## config.mk

```make
export PLATFORM = asap7
export DESIGN_NAME = universal_reg
export DESIGN_NICKNAME = d
export VERILOG_FILES = /design/src/rtl/universal_reg.sv
export SDC_FILE = /design/constraint.sdc
export NUM_CORES = 1
export LEC_CHECK = 0
export ABC_CLOCK_PERIOD_IN_PS = 520
export BUFFER_PORTS_ARGS = -buffer_cell BUFx4_ASAP7_75t_R
export CAP_MARGIN = 40
export CORE_UTILIZATION = 57
export CORNER = WC
export CTS_BUF_LIST = BUFx2_ASAP7_75t_R BUFx4_ASAP7_75t_R BUFx8_ASAP7_75t_R
export DETAILED_ROUTE_END_ITERATION = 8
export PLACE_DENSITY = 0.81
export SLEW_MARGIN = 20
export SYNTH_ARGS = -nofsm -noshare
export SYNTH_HDL_FRONTEND = slang
export SYNTH_SLANG_ARGS = --single-unit
```

## constraint.sdc

```tcl
# times in ps, capacitances in fF
create_clock -name clk -period 520 [get_ports clk]
set_input_delay 104 -clock clk [delete_from_list [all_inputs] [get_ports clk]]
set_output_delay 104 -clock clk [all_outputs]
set_load 2 [all_outputs]
```

## src/rtl/universal_reg.sv

```systemverilog
// -----------------------------------------------------------------------------
// universal_reg
//
// General-purpose datapath register for the CPU: a clocked set/clear register
// that also loads, shifts, rotates, increments and decrements. The bit moved
// out of the register (or the carry/borrow) is kept in a registered co bit.
//
// Ports:
//   clk    in   1      rising-edge clock
//   rst    in   1      synchronous active-high reset (overrides everything)
//   en     in   1      clock enable; 0 holds q/co, err still clears
//   set    in   1      q <= all ones
//   clr    in   1      q <= 0 (set & clr together is flagged on err)
//   mode   in   3      operation select, see mode_e below
//   d      in   WIDTH  parallel load data
//   sin_l  in   1      serial input entering at the MSB on SHR
//   sin_r  in   1      serial input entering at the LSB on SHL
//   q      out  WIDTH  register contents
//   co     out  1      registered carry / borrow / shifted-out bit
//   zero   out  1      combinational, q == 0
//   err    out  1      one-cycle pulse after set & clr were asserted with en
//
// Build option:
//   UREG_ARITH_SHR_EN  when defined, SHR is arithmetic (MSB replicated and
//                      sin_l ignored); otherwise SHR fills the MSB from sin_l.
// -----------------------------------------------------------------------------
module universal_reg #(
  parameter int               WIDTH     = 8,
  parameter logic [WIDTH-1:0] RESET_VAL = '0
) (
  input  logic             clk,
  input  logic             rst,
  input  logic             en,
  input  logic             set,
  input  logic             clr,
  input  logic [2:0]       mode,
  input  logic [WIDTH-1:0] d,
  input  logic             sin_l,
  input  logic             sin_r,
  output logic [WIDTH-1:0] q,
  output logic             co,
  output logic             zero,
  output logic             err
);

  typedef enum logic [2:0] {
    MODE_HOLD = 3'b000,
    MODE_LOAD = 3'b001,
    MODE_SHL  = 3'b010,
    MODE_SHR  = 3'b011,
    MODE_ROTL = 3'b100,
    MODE_ROTR = 3'b101,
    MODE_INC  = 3'b110,
    MODE_DEC  = 3'b111
  } mode_e;

  logic [WIDTH-1:0] data_q, data_d;
  logic             co_q, co_d;
  logic             err_q, err_d;
  logic             shr_fill;
  mode_e            mode_s;

  assign mode_s = mode_e'(mode);

`ifdef UREG_ARITH_SHR_EN
  assign shr_fill = data_q[WIDTH-1];
`else
  assign shr_fill = sin_l;
`endif

  // Next-state logic. Priority: en=0 > set/clr > mode.
  always_comb begin
    // NOTE: every signal gets a default before any branch so no path leaves
    // it unassigned; an unassigned path would infer a latch.
    data_d = data_q;
    co_d   = co_q;
    err_d  = 1'b0;
    if (en) begin
      if (set && clr) begin
        // Forbidden SR combination: contents and co are preserved.
        err_d = 1'b1;
      end else if (set) begin
        data_d = '1;
        co_d   = 1'b0;
      end else if (clr) begin
        data_d = '0;
        co_d   = 1'b0;
      end else begin
        case (mode_s)
          MODE_HOLD: ;
          MODE_LOAD: begin
            data_d = d;
            co_d   = 1'b0;
          end
          MODE_SHL: begin
            data_d = {data_q[WIDTH-2:0], sin_r};
            co_d   = data_q[WIDTH-1];
          end
          MODE_SHR: begin
            data_d = {shr_fill, data_q[WIDTH-1:1]};
            co_d   = data_q[0];
          end
          MODE_ROTL: begin
            data_d = {data_q[WIDTH-2:0], data_q[WIDTH-1]};
            co_d   = data_q[WIDTH-1];
          end
          MODE_ROTR: begin
            data_d = {data_q[0], data_q[WIDTH-1:1]};
            co_d   = data_q[0];
          end
          MODE_INC: begin
            // WIDTH+1-bit sum: the extra bit is the carry out of all-ones.
            {co_d, data_d} = {1'b0, data_q} + (WIDTH+1)'(1);
          end
          MODE_DEC: begin
            data_d = data_q - WIDTH'(1);
            co_d   = (data_q == '0);
          end
          default: ;
        endcase
      end
    end
  end

  always_ff @(posedge clk) begin
    // NOTE: state registers use non-blocking assignments so every register
    // samples the pre-edge values regardless of statement order.
    if (rst) begin
      data_q <= RESET_VAL;
      co_q   <= 1'b0;
      err_q  <= 1'b0;
    end else begin
      data_q <= data_d;
      co_q   <= co_d;
      err_q  <= err_d;
    end
  end

  assign q    = data_q;
  assign co   = co_q;
  assign err  = err_q;
  assign zero = (data_q == '0);

endmodule

```

==> flow_summary.toml, run 1 <==
[outcome]
status = "complete, no violations"

[sta]
clock_skew_ps = 3.10
finalCritPeriodShare = 0.960
worst_slew_pin_slew_ps = 130
finalMaxSlewViolations = 0
hold_viol = 0
min_period_ps = 499
max_freq_mhz = 2000
maxSlewHeadroom = 0.593
rsz0062_at_grt = "false"
finalSetupTns_ps = 0
setup_violations = 0

[power]
comb_power_share = 0.484
p_sw_mw = 0.0231
p_int_mw = 0.0409
switching_share = 0.359
p_clk_frac = 0.163
total_power_mw = 0.0643
p_per_area_mw_per_mm2 = 3040
seq_power_share = 0.354
p_leak_nw = 243
peakVddDrop_v = 0.00203

[floorplanning]
core_region_area_um2 = 30.3
ioPinCount = 29
die_y_um = 7.65
dieArea_um2 = 58.5
start_util = 0.600
die_x_um = 7.65
rows = 20

[global_route]
grt_max_degree = 21
grt_pass1_wl_um = 693
grt_pass1_vias = 1568
globalRouteOverflowTotal = 0
grt_util_all_layers = 0.0894

[setup_path]
cp.required_ps = 416
path_max_fanout = 10
cp-start-kind = "flip-flop"
path_cells = "AND4x1, AND4x1, AND2x2, BUFx4"
worst-setup-path-type = "reg2out"
cp.arrival_ps = 395
end_kind = "output port"
r2r_cells = 5
cp_slowest_cell = "DFFHQNx1"
slowest_delay_ps = 129
cp_common_cell = "AND4x1"

[worst_hold_path]
holdPathStages = 2
holdCritPathClass = "in2reg"

[finish]
syn2layout_area_growth_pct = 16.3
nets = 205
seqCellArea_um2 = 2.92
multi_input_area_um2 = 12.8
layout-drive-gt1-share = 0.378
fillerInstances = 182
num_antenna_cells = 0

[flow_run]
drv_cap = 0

[detailed_routing]
routed_wl_um = 431
drt-m2-wl_um = 157
postRouteAntennaNets = 0
wire_per_inst_um = 1.92
dr.pass1.iters = 2
drc = 0
initialDrtViolationCount = 41
vias = 1662
m3_length_um = 217
via_per_inst = 7.39
wl_m4_um = 36

[synthesis]
synth_area_um2 = 18.2
yosysWarnings = 1
dominantRegCellSynth = "DFFHQNx1"
synth_area_leaders = "DFFHQNx1, AO221x1, AND2x2"
synth_commonest_cells = "INVx1, BUFx2, AND2x2, AO21x1, NAND2x1"
synth_most_common_cell = "INVx1"
synthCells = 170
async_flop_share = 0
syn_area_per_cell_um2 = 0.107
yosys_register_bits = 10
synth.yosys.seq_area_share = 0.160
synthDistinctLibCells = 30
synth_top_area_share = 0.160
yosys.area.top_type = "DFFHQNx1"
synthesis.nets = 188

[clock_tree]
cts_hold_buf = 0
cts-resized-gates = 0
path_clk_slew_ps = 28
htree_num_levels = 1
clock_latency_ps = 58
clock-root-buffer = "BUFx2"
cts_tree = "done"
cts_setup_buffers = 0
clock_sinks = 10
clockBufferDepth = 2
numCtsBuffers = 3

[place]
place_hpwl_um = 334
place.gp.congestion = 0.487
io_buffers = 28
-- registers in the layout, summed over array words and instances (netlist names) --
signal and cells:
co 1, q 8, err 1
-- logic make-up after synthesis --
family,share of synthesized area
buffers and inverters,0.134
XOR/XNOR,0.0353
AND/OR/NAND/NOR,0.296
flip-flops,0.160
AO/OA/AOI/OAI,0.353
adder cells (fa/ha/maj),0.0216
-- worst paths after layout --
path / startpoint / slack [ps] / to
setup reg to reg: q[1] / 93 / co
hold / removal: rst / 84 / q[0]
setup / recovery: q[1] / 21 / zero
hold reg to reg: co / 104 / co
-- critical path, delay by kind of cell (launching register included) --
family	cells	cell delay, ps
AND/OR/NAND/NOR	3	168
buffers and inverters	1	37
flip-flops	1	129
-- per-layer routing --
layer	up-vias	part of all wire	GRT usage
M7	-	0	0
M6	0	0	0
M4	23	0.084	0.0113
M1	635	-	-
M3	118	0.50	0.192
M2	886	0.36	0.190
M5	0	0.046	0.0382
-- power by group through the flow --
stage / registers, mW / clock network, mW / logic (mW)
CTS: 0.0226 / 0.0104 / 0.0309
global placement: 0.0232 / 0 / 0.0304
global route: 0.0229 / 0.0112 / 0.0323
finish: 0.0227 / 0.0104 / 0.0311
floorplan: 0.0212 / 0 / 0.0261
detailed placement: 0.0232 / 0 / 0.0309
-- area by class of cell --
type | instances | share of cell area
sequential | 10 | 0.138
multi-input combinational | 119 | 0.607
tap | 40 | 0.0551
timing repair buffer | 30 | 0.142
inverter | 23 | 0.0476
clock buffer | 3 | 0.0103
-- metrics by stage --
| step | area [µm²] | utilization | setup slack (ps) | hold slack [ps] | std cells |
|---|---|---|---|---|---|
| after floorplan | 18.2 | - | 98.3 | 108 | 170 |
| after global placement | 20.9 | 0.690 | 69.8 | 99.5 | 222 |
| after detailed placement | 20.9 | 0.690 | 62.4 | 105 | 222 |
| after CTS | 21.2 | 0.698 | 23.1 | 81.7 | 225 |
| after global routing | 21.2 | 0.698 | 10.7 | 81.5 | 225 |
| final | 21.2 | 0.698 | 20.6 | 84.2 | 225 |
-- cell usage in the layout (no fill, tap or decap), drive strengths merged --
cell	count
AOI221	2
OR3	8
OA21	9
AND2	13
DFFHQN	10
AND3	10
INV	23
MAJ	3
AO221	8
AO32	3
NAND2	11
OR2	1
OR4	1
OR5	2
NAND3	2
OAI22	1
AND4	5
AOI21	2
OAI21	5
AND5	1
XNOR2	3
XOR2	1
NOR2	4
AOI211	3
AO22	1
OA211	7
AO21	13
BUF	33
Power figures use the tool's default switching activity.
==> inputs of run 2 (changes only) <==
--- a/config.mk
+++ b/config.mk
@@ -8,11 +8,12 @@
 export ABC_CLOCK_PERIOD_IN_PS = 520
 export BUFFER_PORTS_ARGS = -buffer_cell BUFx4_ASAP7_75t_R
 export CAP_MARGIN = 40
-export CORE_UTILIZATION = 57
+export CORE_UTILIZATION = 55
 export CORNER = WC
 export CTS_BUF_LIST = BUFx2_ASAP7_75t_R BUFx4_ASAP7_75t_R BUFx8_ASAP7_75t_R
 export DETAILED_ROUTE_END_ITERATION = 8
-export PLACE_DENSITY = 0.81
+export GPL_TIMING_DRIVEN = 1
+export PLACE_DENSITY = 0.79
 export SLEW_MARGIN = 20
 export SYNTH_ARGS = -nofsm -noshare
 export SYNTH_HDL_FRONTEND = slang
==> run 2 against run 1 <==
Non-clock buffer count increased by 1. Worst setup slack improved by 3.9 ps. Cell count increased by 1.3%. Sequential cell count unchanged. Clock power about the same. Combinational power about the same. Hold slack got worse by 1.3 ps. Critical path type unchanged. Highest routed layer unchanged.
==> flow_summary.toml, run 2 (synthesis gave the netlist of run 1 again) <==
[outcome]
status = "complete, no violations"

[power]
switching_share = 0.355
p_leak_nw = 244
p_clk_frac = 0.161
p_int_mw = 0.0410
p_per_area_mw_per_mm2 = 3010
peakVddDrop_v = 0.00211
p_sw_mw = 0.0228
comb_power_share = 0.489
seq_power_share = 0.350

[finish]
layout_commonest_cell = "BUFx4"
nets = 206
num_antenna_cells = 0
fin_cells = 228
largest-register = "q"
mostFrequentLayoutCells = "BUFx4, INVx1, AND2x2, AO21x1, NAND2x1"
largest_reg_flops = 8
syn2layout_area_growth_pct = 17.0
layout-drive-gt1-share = 0.382

[detailed_routing]
postRouteAntennaNets = 0
vias = 1603
wire_per_inst_um = 1.80
drc = 0
initialDrtViolationCount = 55
routed_wl_um = 411
via_per_inst = 7.03
dr.pass1.iters = 4

[setup_path]
cp.arrival_ps = 392
reg2reg_slack_ps = 102
r2r_cells = 5
path_max_fanout = 10
worst-setup-path-type = "reg2out"
end_kind = "output port"
cp.required_ps = 416
cp-start-kind = "flip-flop"

[floorplanning]
die_y_um = 7.75
rows = 21
die_x_um = 7.75
core_region_area_um2 = 32.5
dieArea_um2 = 60.1
ioPinCount = 29
start_util = 0.561

[clock_tree]
numCtsBuffers = 3
clockBufferDepth = 2
cts_hold_buf = 0
clock_latency_ps = 57
cts_setup_buffers = 0
cts-resized-gates = 0
clock_sinks = 10
clock-root-buffer = "BUFx2"
path_clk_slew_ps = 28
htree_num_levels = 1
cts_tree = "done"

[worst_hold_path]
holdPathStages = 2
holdCritPathClass = "in2reg"

[sta]
maxSlewHeadroom = 0.606
finalCritPeriodShare = 0.953
worst_slew_pin_slew_ps = 126
finalMaxSlewViolations = 0
min_period_ps = 496
hold_viol = 0
max_freq_mhz = 2020
finalSetupTns_ps = 0
clock_skew_ps = 3.26
holdWs_ps = 82.8
setup_violations = 0
rsz0062_at_grt = "false"

[place]
place_hpwl_um = 316
place.gp.congestion = 0.485
io_buffers = 28
place_inst = 225

[flow_run]
drv_cap = 0

[global_route]
grt_pass1_vias = 1522
grt_max_degree = 21
grt_pass1_wl_um = 661
globalRouteOverflowTotal = 0
grt_util_all_layers = 0.0853
run 2: cell types whose count changed in the layout (fill, tap and decap cells not counted), sizes merged:
cell / before / now
BUF: 33 / 34
run 2: layer usage:
metal	vias to the layer above	share of wire	wire (µm)	track usage
M1	637	-	-	-
M4	16	0.10	43	0.0198
M2	855	0.36	147	0.195
M3	95	0.50	205	0.175
M7	-	0	0	0
M6	0	0	0	0
M5	0	0.034	14	0.0235
run 2: cell type report:
class	instances	area (µm²)
tap	42	1.22
clock buffer	3	0.219
fill	185	11.2
sequential	10	2.92
multi-input combinational	119	12.8
timing repair buffer	31	3.08
inverter	23	1.01
run 2: metrics by stage:
step | power, mW | area (µm²) | setup slack, ps | utilization
2_1_floorplan | 0.0472 | 18.2 | 98.3 | -
3_3_place_gp | 0.0538 | 21.1 | 68.9 | 0.649
3_5_place_dp | 0.0541 | 21.1 | 63.3 | 0.649
4_1_cts | 0.0638 | 21.3 | 26.2 | 0.656
5_1_grt | 0.0659 | 21.3 | 16.0 | 0.656
6_report | 0.0640 | 21.3 | 24.4 | 0.656
run 2: power groups by stage:
stage	Clock, mW	Combinational, mW	Sequential, mW
after detailed placement	0	0.0312	0.0229
after global placement	0	0.0309	0.0229
after floorplan	0	0.0261	0.0212
after global routing	0.0108	0.0327	0.0225
final	0.0103	0.0313	0.0224
after CTS	0.0102	0.0313	0.0223
run 2: final timing paths:
kind / from / to
worst max-delay path: q[1] / zero
worst min register to register: co / co
worst max register to register: q[1] / co
worst min-delay path: rst / q[0]
run 2: critical path: stages, from the launching register on:
cell	delay, ps
DFFHQNx1	129
AND4x1	71
AND4x1	57
AND2x2	38
BUFx4	38
